**src/rtl/saph_fpu_seq.sv**
```systemverilog
// Sequential binary32 unit: shift-add multiply (MUL_BITS bits per cycle) plus single-cycle MIN/MAX/NEG.
// Define SAPH_FPU_SPECIAL_EN to compile in IEEE NaN/inf handling; otherwise exponent 255 is ordinary and overflow saturates.
module saph_fpu_seq #(
    parameter int MUL_BITS = 1
) (
    input  logic        clk,
    input  logic        rst_n,
    input  logic        d_trig,
    input  logic [31:0] d_lhs,
    input  logic [31:0] d_rhs,
    input  logic [1:0]  d_mode,
    output logic        d_ready,
    output logic        q_trig,
    output logic [31:0] q_res
);

    localparam int         ITERS    = 24 / MUL_BITS;
    localparam logic [4:0] CNT_LAST = 5'(ITERS - 1);
    localparam logic [1:0] MODE_MUL = 2'b00;
    localparam logic [1:0] MODE_MIN = 2'b01;
    localparam logic [1:0] MODE_MAX = 2'b10;
    localparam logic [1:0] MODE_NEG = 2'b11;

    typedef enum logic [1:0] {
        IDLE = 2'd0,
        MUL  = 2'd1,
        NORM = 2'd2
    } state_t;

    state_t      state_r, state_nx_s;
    logic [4:0]  cnt_r;
    logic [47:0] mcand_r;
    logic [23:0] mplier_r;
    logic [47:0] prod_r;
    logic [31:0] a_r, b_r;
    logic [31:0] q_res_r;
    logic        q_trig_r;
    logic        accept_s;
    logic [47:0] part_s;
    logic [31:0] imm_res_s;
    logic [31:0] norm_res_s;
    logic [9:0]  exp_sum_s;
    logic [9:0]  exp_n_s;
    logic [22:0] mant_s;
    logic        sign_s;

    // Sign-magnitude ordering: a < b, with -0 below +0.
    function automatic logic f_lt(input logic [31:0] a, input logic [31:0] b);
        logic r;
        if (a[31] != b[31]) begin
            r = a[31];
        end else if (a[31]) begin
            r = (a[30:0] > b[30:0]);
        end else begin
            r = (a[30:0] < b[30:0]);
        end
        return r;
    endfunction

    function automatic logic f_is_nan(input logic [31:0] x);
        return (x[30:23] == 8'hFF) && (x[22:0] != 23'd0);
    endfunction

    function automatic logic f_is_inf(input logic [31:0] x);
        return (x[30:23] == 8'hFF) && (x[22:0] == 23'd0);
    endfunction

    function automatic logic f_is_zero(input logic [31:0] x);
        return (x[30:23] == 8'h00);
    endfunction

    assign accept_s = d_trig && (state_r == IDLE);
    assign d_ready  = (state_r == IDLE);
    assign q_trig   = q_trig_r;
    assign q_res    = q_res_r;

    // FSM state register.
    always_ff @(posedge clk or negedge rst_n) begin
        if (!rst_n) begin
            state_r <= IDLE;
        end else begin
            state_r <= state_nx_s;
        end
    end

    // FSM next-state logic.
    always_comb begin
        state_nx_s = state_r;
        case (state_r)
            IDLE: begin
                if (accept_s && (d_mode == MODE_MUL)) begin
                    state_nx_s = MUL;
                end else begin
                    state_nx_s = IDLE;
                end
            end
            MUL: begin
                if (cnt_r == 5'd0) begin
                    state_nx_s = NORM;
                end else begin
                    state_nx_s = MUL;
                end
            end
            NORM:    state_nx_s = IDLE;
            default: state_nx_s = IDLE;
        endcase
    end

    // Partial product for the multiplier digit retired this cycle.
    always_comb begin
        part_s = 48'd0;
        for (int i = 0; i < MUL_BITS; i++) begin
            if (mplier_r[i]) begin
                part_s = part_s + (mcand_r << i);
            end else begin
                part_s = part_s;
            end
        end
    end

    // Single-cycle MIN/MAX/NEG result.
    always_comb begin
        imm_res_s = d_lhs;
        case (d_mode)
            MODE_MIN: imm_res_s = f_lt(d_rhs, d_lhs) ? d_rhs : d_lhs;
            MODE_MAX: imm_res_s = f_lt(d_lhs, d_rhs) ? d_rhs : d_lhs;
            MODE_NEG: imm_res_s = {~d_lhs[31], d_lhs[30:0]};
            default:  imm_res_s = d_lhs;
        endcase
`ifdef SAPH_FPU_SPECIAL_EN
        if ((d_mode == MODE_MIN) || (d_mode == MODE_MAX)) begin
            if (f_is_nan(d_lhs) && f_is_nan(d_rhs)) begin
                imm_res_s = 32'h7FC0_0000;
            end else if (f_is_nan(d_lhs)) begin
                imm_res_s = d_rhs;
            end else if (f_is_nan(d_rhs)) begin
                imm_res_s = d_lhs;
            end else begin
                imm_res_s = imm_res_s;
            end
        end else begin
            imm_res_s = imm_res_s;
        end
`endif
    end

    // Normalise the 48-bit significand product and pack the result.
    always_comb begin
        sign_s    = a_r[31] ^ b_r[31];
        exp_sum_s = {2'b00, a_r[30:23]} + {2'b00, b_r[30:23]} - 10'd127;
        if (prod_r[47]) begin
            exp_n_s = exp_sum_s + 10'd1;
            mant_s  = prod_r[46:24];
        end else begin
            exp_n_s = exp_sum_s;
            mant_s  = prod_r[45:23];
        end
        if (f_is_zero(a_r) || f_is_zero(b_r)) begin
            norm_res_s = {sign_s, 31'd0};
        end else if ($signed(exp_n_s) <= $signed(10'sd0)) begin
            norm_res_s = {sign_s, 31'd0};
        end else if ($signed(exp_n_s) >= $signed(10'sd255)) begin
`ifdef SAPH_FPU_SPECIAL_EN
            norm_res_s = {sign_s, 31'h7F80_0000};
`else
            norm_res_s = {sign_s, 31'h7F7F_FFFF};
`endif
        end else begin
            norm_res_s = {sign_s, exp_n_s[7:0], mant_s};
        end
`ifdef SAPH_FPU_SPECIAL_EN
        // NaN and inf*0 take priority over every finite rule.
        if (f_is_nan(a_r) || f_is_nan(b_r) ||
            (f_is_inf(a_r) && f_is_zero(b_r)) || (f_is_inf(b_r) && f_is_zero(a_r))) begin
            norm_res_s = 32'h7FC0_0000;
        end else if (f_is_inf(a_r) || f_is_inf(b_r)) begin
            norm_res_s = {sign_s, 31'h7F80_0000};
        end else begin
            norm_res_s = norm_res_s;
        end
`endif
    end

    // Operand latch, shift-add datapath and registered outputs.
    always_ff @(posedge clk or negedge rst_n) begin
        if (!rst_n) begin
            cnt_r    <= 5'd0;
            mcand_r  <= 48'd0;
            mplier_r <= 24'd0;
            prod_r   <= 48'd0;
            a_r      <= 32'd0;
            b_r      <= 32'd0;
            q_res_r  <= 32'd0;
            q_trig_r <= 1'b0;
        end else begin
            q_trig_r <= 1'b0;
            case (state_r)
                IDLE: begin
                    if (accept_s && (d_mode == MODE_MUL)) begin
                        a_r      <= d_lhs;
                        b_r      <= d_rhs;
                        mcand_r  <= {24'd0, 1'b1, d_lhs[22:0]};
                        mplier_r <= {1'b1, d_rhs[22:0]};
                        prod_r   <= 48'd0;
                        cnt_r    <= CNT_LAST;
                    end else if (accept_s) begin
                        q_res_r  <= imm_res_s;
                        q_trig_r <= 1'b1;
                    end else begin
                        q_res_r  <= q_res_r;
                    end
                end
                MUL: begin
                    prod_r   <= prod_r + part_s;
                    mcand_r  <= mcand_r << MUL_BITS;
                    mplier_r <= mplier_r >> MUL_BITS;
                    if (cnt_r != 5'd0) begin
                        cnt_r <= cnt_r - 5'd1;
                    end else begin
                        cnt_r <= 5'd0;
                    end
                end
                NORM: begin
                    q_res_r  <= norm_res_s;
                    q_trig_r <= 1'b1;
                end
                default: begin
                    q_res_r  <= q_res_r;
                end
            endcase
        end
    end

endmodule
```
**config.mk**
```make
export PLATFORM = ihp-sg13g2
export DESIGN_NAME = saph_fpu_seq
export DESIGN_NICKNAME = d
export VERILOG_FILES = /design/src/rtl/saph_fpu_seq.sv
export SDC_FILE = /design/constraint.sdc
export NUM_CORES = 1
export LEC_CHECK = 0
export BUFFER_PORTS_ARGS = -buffer_cell sg13g2_buf_2
export CAP_MARGIN = 20
export CORE_MARGIN = 20
export CORE_UTILIZATION = 40
export DETAILED_ROUTE_END_ITERATION = 10
export MAX_ROUTING_LAYER = Metal4
export PLACE_DENSITY = 0.65
export SLEW_MARGIN = 30
export SYNTH_ARGS = -nofsm -noshare
export SYNTH_HDL_FRONTEND = slang
export SYNTH_SLANG_ARGS = --single-unit
```
**constraint.sdc**
```tcl
create_clock -name clk -period 3.5 [get_ports clk]
set_input_delay 0.7 -clock clk [delete_from_list [all_inputs] [get_ports clk]]
set_output_delay 0.7 -clock clk [all_outputs]
set_load 0.02 [all_outputs]
```
==> results of run 1 <==
-- sequential cells by signal (all words and copies together) (netlist names) --
| signal | count |
|---|---|
| a_r | 9 |
| b_r | 9 |
| cnt_r | 5 |
| mcand_r | 48 |
| mplier_r | 24 |
| prod_r | 48 |
| q_res | 32 |
| q_trig | 1 |
| state_r | 2 |
-- how the worst max path moves through the flow --
stage          depth (start not counted)                    start                      to
2_1_floorplan                         19                d_rhs[18]    q_res[0]$_DFFE_PN0P_
3_3_place_gp                          18                d_rhs[18]    q_res[4]$_DFFE_PN0P_
3_5_place_dp                          18                d_rhs[18]    q_res[9]$_DFFE_PN0P_
4_1_cts                               19  mplier_r[0]$_DFFE_PN0P_  prod_r[47]$_DFFE_PN0P_
5_1_grt                               19  mplier_r[0]$_DFFE_PN0P_  prod_r[47]$_DFFE_PN0P_
6_report                              19  mplier_r[0]$_DFFE_PN0P_  prod_r[47]$_DFFE_PN0P_
-- kinds of logic (layout without fill, tap and decap cells) --
family / count (synthesis) / after routing / synth area share (%)
AOI/OAI and AO/OA: 715 / 715 / 25.7
xor gates and xnor gates: 85 / 85 / 4.39
buffers and inverters: 426 / 542 / 13.5
DFF: 178 / 178 / 31.0
muxes: 21 / 21 / 1.36
and+or+nand+nor: 791 / 791 / 24.0
-- layout make-up --
type | count | share of cell area, %
timing repair buffer | 356 | 9.46
clock buffer | 49 | 5.13
sequential | 178 | 29.7
clock inverter | 14 | 0.260
multi-input combinational | 1612 | 53.1
inverter | 123 | 2.30
-- per-stage QoR --
stage | hold WS [ps] | area, sq um | worst slack [ps] | util (%) | std cells
2_1_floorplan | 262 | 28100 | 774 | - | 2216
3_3_place_gp | 270 | 27800 | 336 | 40.2 | 2269
3_5_place_dp | 277 | 27800 | 290 | 40.2 | 2269
4_1_cts | 285 | 29300 | 457 | 42.5 | 2332
5_1_grt | 303 | 29300 | 142 | 42.5 | 2332
6_report | 285 | 29300 | 412 | 42.5 | 2332
-- worst max-delay path, cell delays in order, from the launching register on --
cell,delay [ps]
dfrbpq_1,240
buf_1,180
buf_1,270
buf_1,200
buf_1,190
buf_1,200
buf_1,210
o21ai_1,80
nand3_1,60
o21ai_1,70
nand2_1,80
nor2_1,40
a221oi_1,350
a21oi_1,120
nor3_2,160
a221oi_1,80
a21oi_1,90
a21o_1,120
a21o_1,120
a21o_1,100
-- power breakdown --
group | switching, W | internal, W | total, W
Sequential | 0.000638 | 0.00395 | 0.00459
Clock | 0.000711 | 0.00137 | 0.00208
Combinational | 0.00277 | 0.00167 | 0.00444
-- Yosys cell counts, types with 7 or more instances --
master    instances
nand2_1         239
o21ai_1         338
nand3_1          91
buf_2            58
buf_16            7
and3_1           11
nand4_1          14
a21oi_1         147
nor4_1           18
buf_1           193
nand3b_1          7
inv_1           120
and2_1           54
nor2_1          117
buf_4            22
or2_1            23
a221oi_1         51
mux2_1           21
xor2_1           36
buf_8            23
a21oi_2          12
nor2b_1          65
xnor2_1          49
a22oi_1         112
dfrbpq_1        178
nand2b_1         80
nor3_1           53
a21o_1           55
-- routing by layer --
metal | vias up | track usage [%]
Metal1 | 7881 | -
Metal2 | 7708 | 23.8
Metal3 | 745 | 13.9
Metal4 | 0 | 0.737
Metal5 | - | -
==> results by group, run 1 <==
Status
  – Result of the run: finished, violations left
  – Violated checks: max-fanout violations

Clock tree
  – Maximum level of the CTS H-tree: 5
  – Number of CTS-inserted buffers: 49
  – CTS-repair resized insts: 0
  – Number of buffers on the longest clock path: 3
  – Post-CTS Hold Buffers: 0
  – TritonCTS clock tree: built
  – Clock slew at the register clock pins of the worst setup and hold paths: 30 ps
  – Clock net sink count: 178
  – Insertion delay of the later-clocked pin in the worst-skew pair: 380 ps
  – Clock tree root driver cell: buf_8
  – Setup Buffers After CTS: 0

STA
  – Relative max-transition margin: 82.3%
  – Setup-failing EPs final: 0
  – Max-fanout violation count: 1
  – Highest achievable clock rate: 324 MHz
  – Setup total negative slack: 0 ps
  – Pins Over Slew Limit: 0
  – Final min period: 3090 ps
  – Fin crit share: 88.2%
  – Final Hold Vio Count: 0
  – Setup repair after global routing missed its margin: no
  – Final clock skew: 10.3 ps
  – Slew at the pin closest to its max-slew limit: 443 ps

Placement
  – Post-DP HPWL: 55.2 mm
  – Routability Congestion: 0.653
  – Buffers on Ports: 102

Critical path
  – Worst r2r src: mplier_r[0]$_DFFE_PN0P_
  – Critical path data arrival time: 3350 ps
  – Critical Setup Path Class: register to register
  – Worst flop-to-flop path endpoint: prod_r[47]$_DFFE_PN0P_
  – Critical path required time: 3760 ps
  – Max Fanout on Critical Path: 8
  – Startpoint types: register
  – Register-to-register setup slack: 410 ps
  – Worst Setup End Kind: register
  – Worst reg2reg path depth: 19

Routing
  – Average vias per placed instance: 7.00
  – Total wire length: 68.3 mm
  – Detailed-route wire length per cell: 29.3 um
  – Antenna-violating nets left: 0
  – First-pass DRT Iterations: 6
  – Metal3 Routed Length: 28.7 mm
  – Remaining routing DRC violations: 0
  – Vias: 16300
  – Sum of Metal4 wire segment lengths after detailed routing: 5.28 mm
  – Highest layer used for signal routing: Metal4
  – Iteration-0 DRC Markers: 1341
  – Metal2 WL: 34.3 mm

Floorplanning
  – Core Area: 0.0690 sq mm
  – Well-Tap Cells: 0
  – Starting density of the core: 40.7%
  – Die extent in y: 305 um
  – Die X: 305 um
  – Total I/O pin count: 103
  – Floorplan die area: 0.0930 sq mm
  – Placement row count: 69

Worst hold path
  – Hold path startpoint: mplier_r[16]$_DFFE_PN0P_
  – Terminating pin of the worst hold path: mplier_r[16]$_DFFE_PN0P_
  – Worst hold path depth: 2
  – Classification of the worst-slack hold path: register to register

Synth
  – Per-instance average area after synthesis: 12.7 sq um
  – Count of different cell masters after synthesis: 36
  – Cell area after technology mapping: 0.0281 sq mm
  – Proportion of synthesized chip area in sequential cells: 31.0%
  – Area fraction of the dominant cell type after synthesis: 31.0%
  – Synth area leader: dfrbpq_1
  – Ys Warns: 1
  – Cells taking the most area after synthesis: dfrbpq_1, o21ai_1, nand2_1
  – Synthesized instance count: 2216
  – Most used DFF post-synth: dfrbpq_1
  – Total nets after synthesis: 2285
  – Post-synthesis register bit count: 178

Global route
  – Antenna violations before repair: 0
  – Global-route wire length before repair: 105 mm
  – Pin count of the biggest net entering global routing: 17
  – Remaining global-route overflow: 0
  – Via count of the first global-routing pass: 15400
  – Combined global-route utilization of all metal layers: 12.9%

Layout
  – Multi-input gate area: 0.0156 sq mm
  – Area growth from synthesis to final layout: 4.44%
  – Fin nets: 2389
  – Area of all sequential standard cells: 0.00872 sq mm
  – Share of final-layout standard cells stronger than drive strength 1: 7.68%
  – Commonest cells after routing, fill and taps aside: o21ai_1, buf_1, nand2_1, dfrbpq_1, a21oi_1
  – Most common cell after layout, fill and taps aside: o21ai_1
  – # fillers: 4376
  – Antenna diode instance count: 0

Power and ir drop
  – Final total power: 0.0111 W
  – Maximum vdd ir drop: 8450 uV
  – Leakage power figure: 2600 nW
  – Total power divided by cell area: 379 mW/mm^2

Flow run
  – Max-Cap Viols: 0
Note: power is estimated with default switching activity, not from simulation.
==> run 2: changes to the inputs <==
CTS_CLUSTER_SIZE = 5   (was not set)
PLACE_DENSITY = 0.69   (was 0.65)
==> results by group, run 2 (synthesis results as in run 1) <==
STA
  – Fin crit share: 86.2%
  – Relative max-transition margin: 83.2%
  – Final min period: 3020 ps
  – Setup-failing EPs final: 0
  – WHS: 282 ps
  – Pins Over Slew Limit: 0
  – Final clock skew: 14.7 ps
  – Setup repair after global routing missed its margin: no
  – Max-fanout violation count: 1
  – Highest achievable clock rate: 331 MHz
  – Slew at the pin closest to its max-slew limit: 421 ps
  – Final Hold Vio Count: 0
  – Setup total negative slack: 0 ps

Floorplanning
  – Total I/O pin count: 103
  – Well-Tap Cells: 0
  – Core Area: 0.0690 sq mm
  – Die X: 305 um
  – Starting density of the core: 40.7%
  – Floorplan die area: 0.0930 sq mm
  – Placement row count: 69
  – Die extent in y: 305 um

Layout
  – Commonest cells after routing, fill and taps aside: o21ai_1, buf_1, nand2_1, dfrbpq_1, a21oi_1
  – Most common cell after layout, fill and taps aside: o21ai_1
  – Final instance area: 0.0293 sq mm
  – Fin nets: 2384
  – Area growth from synthesis to final layout: 4.35%
  – Share of final-layout standard cells stronger than drive strength 1: 7.82%
  – Antenna diode instance count: 0
  – Final core occ: 42.5%

Clock tree
  – Setup Buffers After CTS: 0
  – CTS-repair resized insts: 0
  – Maximum level of the CTS H-tree: 5
  – Insertion delay of the later-clocked pin in the worst-skew pair: 390 ps
  – Clock slew at the register clock pins of the worst setup and hold paths: 30 ps
  – Clock tree root driver cell: buf_8
  – TritonCTS clock tree: built
  – Post-CTS Hold Buffers: 0
  – Number of CTS-inserted buffers: 49
  – Clock net sink count: 178
  – Number of buffers on the longest clock path: 3

Critical path
  – Critical path data arrival time: 3290 ps
  – Buffers and inverters on the worst path: 1
  – Startpoint types: register
  – Cell repeated most along the worst path: a21o_1
  – Register-to-register setup slack: 480 ps
  – Highest-delay cell along the critical path: a221oi_1
  – Maximum single-stage delay on the critical path: 300 ps
  – Worst reg2reg path depth: 16
  – Worst r2r src: mplier_r[0]$_DFFE_PN0P_
  – Total stage count of the critical path: 16
  – Max Fanout on Critical Path: 7
  – Critical path required time: 3770 ps
  – Critical Setup Path Class: register to register
  – Critical path's top delay family: compound AO/OA/AOI/OAI gates
  – Worst flop-to-flop path endpoint: prod_r[47]$_DFFE_PN0P_
  – Worst Setup End Kind: register
  – Critical Path, Cell by Cell: inv_1, nand4_1, a221oi_1, a21oi_2, nand2b_1, o21ai_1, a21o_1, a21o_1, a221oi_1, a21oi_1, nor3_2, a221oi_1, a21oi_1, a21o_1, a21o_1, a21o_1

Routing
  – Average vias per placed instance: 6.96
  – Detailed-route wire length per cell: 28.8 um
  – Antenna-violating nets left: 0
  – Total wire length: 67.1 mm
  – Vias: 16200
  – Iteration-0 DRC Markers: 1286
  – First-pass DRT Iterations: 5
  – Remaining routing DRC violations: 0

Placement
  – Post-DP HPWL: 53.8 mm
  – Routability Congestion: 0.632
  – Buffers on Ports: 102
  – Placed Instance Area: 0.0277 sq mm

Worst hold path
  – Hold path startpoint: mplier_r[12]$_DFFE_PN0P_
  – Classification of the worst-slack hold path: register to register
  – Terminating pin of the worst hold path: mplier_r[12]$_DFFE_PN0P_
  – Worst hold path depth: 2

Power and ir drop
  – Fraction of power consumed by combinational cells: 39.7%
  – Sw Pwr: 0.00409 W
  – Leakage power figure: 2610 nW
  – Final total power: 0.0111 W
  – Maximum vdd ir drop: 8210 uV
  – Total power divided by cell area: 378 mW/mm^2
  – Sequential fraction of design power: 41.4%
  – Design internal power: 0.00698 W
  – Share of total power in the clock network: 18.8%
  – Switching fraction of total power: 36.9%

Status
  – Result of the run: finished, violations left
  – Violated checks: max-fanout violations

Global route
  – Antenna violations before repair: 0
  – Pin count of the biggest net entering global routing: 17
  – Via count of the first global-routing pass: 15400
  – Global-route wire length before repair: 103 mm
  – Combined global-route utilization of all metal layers: 12.7%
  – Remaining global-route overflow: 0

Flow run
  – Max-Cap Viols: 0
==> run 2: how the worst max path moves through the flow <==
stage	from	end
after floorplan	d_rhs[18]	q_res[0]$_DFFE_PN0P_
after global placement	d_rhs[18]	q_res[25]$_DFFE_PN0P_
after detailed placement	d_rhs[18]	q_res[25]$_DFFE_PN0P_
after CTS	mplier_r[0]$_DFFE_PN0P_	prod_r[47]$_DFFE_PN0P_
after global routing	mplier_r[0]$_DFFE_PN0P_	prod_r[44]$_DFFE_PN0P_
final	mplier_r[0]$_DFFE_PN0P_	prod_r[47]$_DFFE_PN0P_
==> run 2: final cells by class <==
type,instances,area (sq um)
fillers,4325,39700
multi-input cells,1612,15600
flip-flops and latches,178,8720
repair buffers,351,2750
clock buffers,49,1500
inverters,123,675
clock inverters,14,76.2
==> run 2: metrics by stage <==
stage | worst slack, ps | cells
floorplan | 774 | 2216
global placement | 340 | 2264
detailed placement | 227 | 2264
CTS | 541 | 2327
global route | 294 | 2327
finish | 483 | 2327
==> run 2: metal layers <==
layer   GRT usage [%]  wire length, um
Metal2           22.8            32900
Metal3           13.8            28500
Metal4           1.25             5740
Metal5              -                0
==> run 2: tightest hold or removal path, delay by kind of cell, from the launching register on <==
family | cells | cell delay (ps)
AND/OR/NAND/NOR | 1 | 40
flip-flops | 1 | 170
AO/OA/AOI/OAI | 1 | 40
==> run 2: power groups by stage <==
stage / clock network, W / registers [W] / logic (W)
floorplan: 0 / 0.00422 / 0.00382
global placement: 0 / 0.00459 / 0.00421
detailed placement: 0 / 0.00461 / 0.00433
CTS: 0.00209 / 0.00459 / 0.00435
global route: 0.00219 / 0.00468 / 0.00486
finish: 0.00209 / 0.00459 / 0.00440
==> run 3: changes to the inputs <==
SLEW_MARGIN = not set   (was 30)
clock period = 3.4 ns   (was 3.5 ns; I/O delays follow)
==> results by group, run 3 (synthesis results as in run 1) <==
Worst hold path
  – Classification of the worst-slack hold path: register to register
  – Hold path startpoint: mplier_r[15]$_DFFE_PN0P_

Global route
  – Via count of the first global-routing pass: 15300
  – Global-route wire length before repair: 103 mm
  – Combined global-route utilization of all metal layers: 12.7%
  – Layer with the highest usage: Metal2
  – Metal3 Track Usage GR: 13.7%
  – Pin count of the biggest net entering global routing: 17
  – Antenna violations before repair: 0
  – Global routing usage on Metal2: 23.4%
  – Metal4 Usage GRT: 0.814%
  – Remaining global-route overflow: 0

STA
  – Final clock skew: 10.6 ps
  – Final Hold Vio Count: 0
  – Highest achievable clock rate: 338 MHz
  – Final setup margin: 442 ps
  – Slew at the pin closest to its max-slew limit: 456 ps
  – Max-fanout violation count: 1
  – Setup total negative slack: 0 ps
  – Setup repair after global routing missed its margin: no
  – Setup-failing EPs final: 0
  – Final min period: 2960 ps
  – Fin crit share: 87.0%
  – Relative max-transition margin: 81.8%
  – Pins Over Slew Limit: 0

Floorplanning
  – Die X: 305 um
  – Die extent in y: 305 um
  – Starting density of the core: 40.7%
  – Floorplan die area: 0.0930 sq mm
  – Well-Tap Cells: 0
  – Placement row count: 69
  – Total I/O pin count: 103
  – Core Area: 0.0690 sq mm

Layout
  – Most common cell after layout, fill and taps aside: o21ai_1
  – Fin nets: 2391
  – Area growth from synthesis to final layout: 4.49%
  – Share of final-layout standard cells stronger than drive strength 1: 7.63%
  – Final instance area: 0.0294 sq mm
  – Antenna diode instance count: 0
  – Commonest cells after routing, fill and taps aside: o21ai_1, buf_1, nand2_1, dfrbpq_1, a21oi_1

Routing
  – Remaining routing DRC violations: 0
  – Total wire length: 67.3 mm
  – Antenna-violating nets left: 0
  – Iteration-0 DRC Markers: 1414
  – Sum of Metal4 wire segment lengths after detailed routing: 5.44 mm
  – First-pass DRT Iterations: 7
  – Detailed-route wire length per cell: 28.8 um
  – Metal3 Routed Length: 28.2 mm
  – Vias: 16200
  – Metal2 WL: 33.7 mm
  – Average vias per placed instance: 6.96

Power and ir drop
  – Final total power: 0.0114 W
  – Share of total power in the clock network: 18.8%
  – Maximum vdd ir drop: 6470 uV
  – Switching fraction of total power: 37.1%
  – Design internal power: 0.00719 W
  – Sw Pwr: 0.00424 W
  – Total power divided by cell area: 389 mW/mm^2
  – Leakage power figure: 2590 nW
  – Sequential fraction of design power: 41.3%
  – Fraction of power consumed by combinational cells: 39.9%

Placement
  – Post-Place Setup Slack: 160 ps
  – Placed Instance Area: 0.0278 sq mm
  – Post-DP HPWL: 54.1 mm
  – Routability Congestion: 0.636
  – Buffers on Ports: 102

Clock tree
  – Number of CTS-inserted buffers: 49
  – Setup Buffers After CTS: 0
  – Post-CTS Hold Buffers: 0
  – Clock net sink count: 178
  – Number of buffers on the longest clock path: 3
  – CTS-repair resized insts: 0
  – Insertion delay of the later-clocked pin in the worst-skew pair: 380 ps
  – Clock slew at the register clock pins of the worst setup and hold paths: 30 ps
  – Clock tree root driver cell: buf_8
  – TritonCTS clock tree: built
  – Maximum level of the CTS H-tree: 5

Critical path
  – Startpoint types: input pin
  – Cell repeated most along the worst path: o21ai_1
  – Critical Setup Path Class: input pin to register
  – Maximum single-stage delay on the critical path: 240 ps
  – Critical path data arrival time: 3210 ps
  – Critical path required time: 3650 ps
  – Worst r2r src: mplier_r[0]$_DFFE_PN0P_
  – Highest-delay cell along the critical path: nor4_1
  – Critical Path, Cell by Cell: buf_2, xor2_1, nor4_1, a221oi_1, o21ai_1, o21ai_1, a221oi_1, o21ai_1, and4_1, o21ai_1, and2_1, o21ai_1, a21o_1, buf_1, buf_1, a221oi_1, a22oi_1, o21ai_1
  – Worst Setup End Kind: register
  – Start point of the critical path: d_rhs[18]
  – Max Fanout on Critical Path: 8

Status
  – Result of the run: finished, violations left
  – Violated checks: max-fanout violations

Flow run
  – Max-Cap Viols: 0
run 3: worst max-delay path: cells and delay by family:
kind / cells / cell delay [ps]
compound gates: 11 / 1520
buf+inv: 3 / 430
simple gates: 3 / 470
xor+xnor: 1 / 110
run 3: power by group through the flow:
stage / clock network, W / logic [W] / registers [W]
3_5_place_dp: 0 / 0.00449 / 0.00474
6_report: 0.00215 / 0.00456 / 0.00472
4_1_cts: 0.00215 / 0.00451 / 0.00472
5_1_grt: 0.00225 / 0.00503 / 0.00481
2_1_floorplan: 0 / 0.00393 / 0.00435
3_3_place_gp: 0 / 0.00436 / 0.00471
run 3: layout make-up:
type                       instances  area (sq um)
clock inverter                    14          76.2
clock buffer                      49          1500
inverter                         123           675
multi-input combinational       1612         15600
fill                            4438         39600
sequential                       178          8720
timing repair buffer             358          2790
run 3: worst paths after layout:
check | to | slack [ps] | cells past startpoint
max reg2reg | prod_r[44]$_DFFE_PN0P_ | 460 | 18
min in group asynchronous | prod_r[40]$_DFFE_PN0P_ | 550 | 1
min | mplier_r[15]$_DFFE_PN0P_ | 280 | 2
max | q_res[27]$_DFFE_PN0P_ | 440 | 18
max in group asynchronous | mplier_r[14]$_DFFE_PN0P_ | 1820 | 5
min reg2reg | mplier_r[15]$_DFFE_PN0P_ | 280 | 2
run 3: metal layers:
layer   share of wire [%]  up-vias
Metal3                 42      784
Metal4                8.1        0
Metal1                  -     7888
Metal5                  0        -
Metal2                 50     7574
run 3: metrics by stage:
stage / utilization [%] / cells / hold slack [ps]
CTS: 42.5 / 2334 / 286
global placement: 40.3 / 2271 / 270
finish: 42.5 / 2334 / 284
floorplan: - / 2216 / 262
detailed placement: 40.3 / 2271 / 279
global route: 42.5 / 2334 / 299
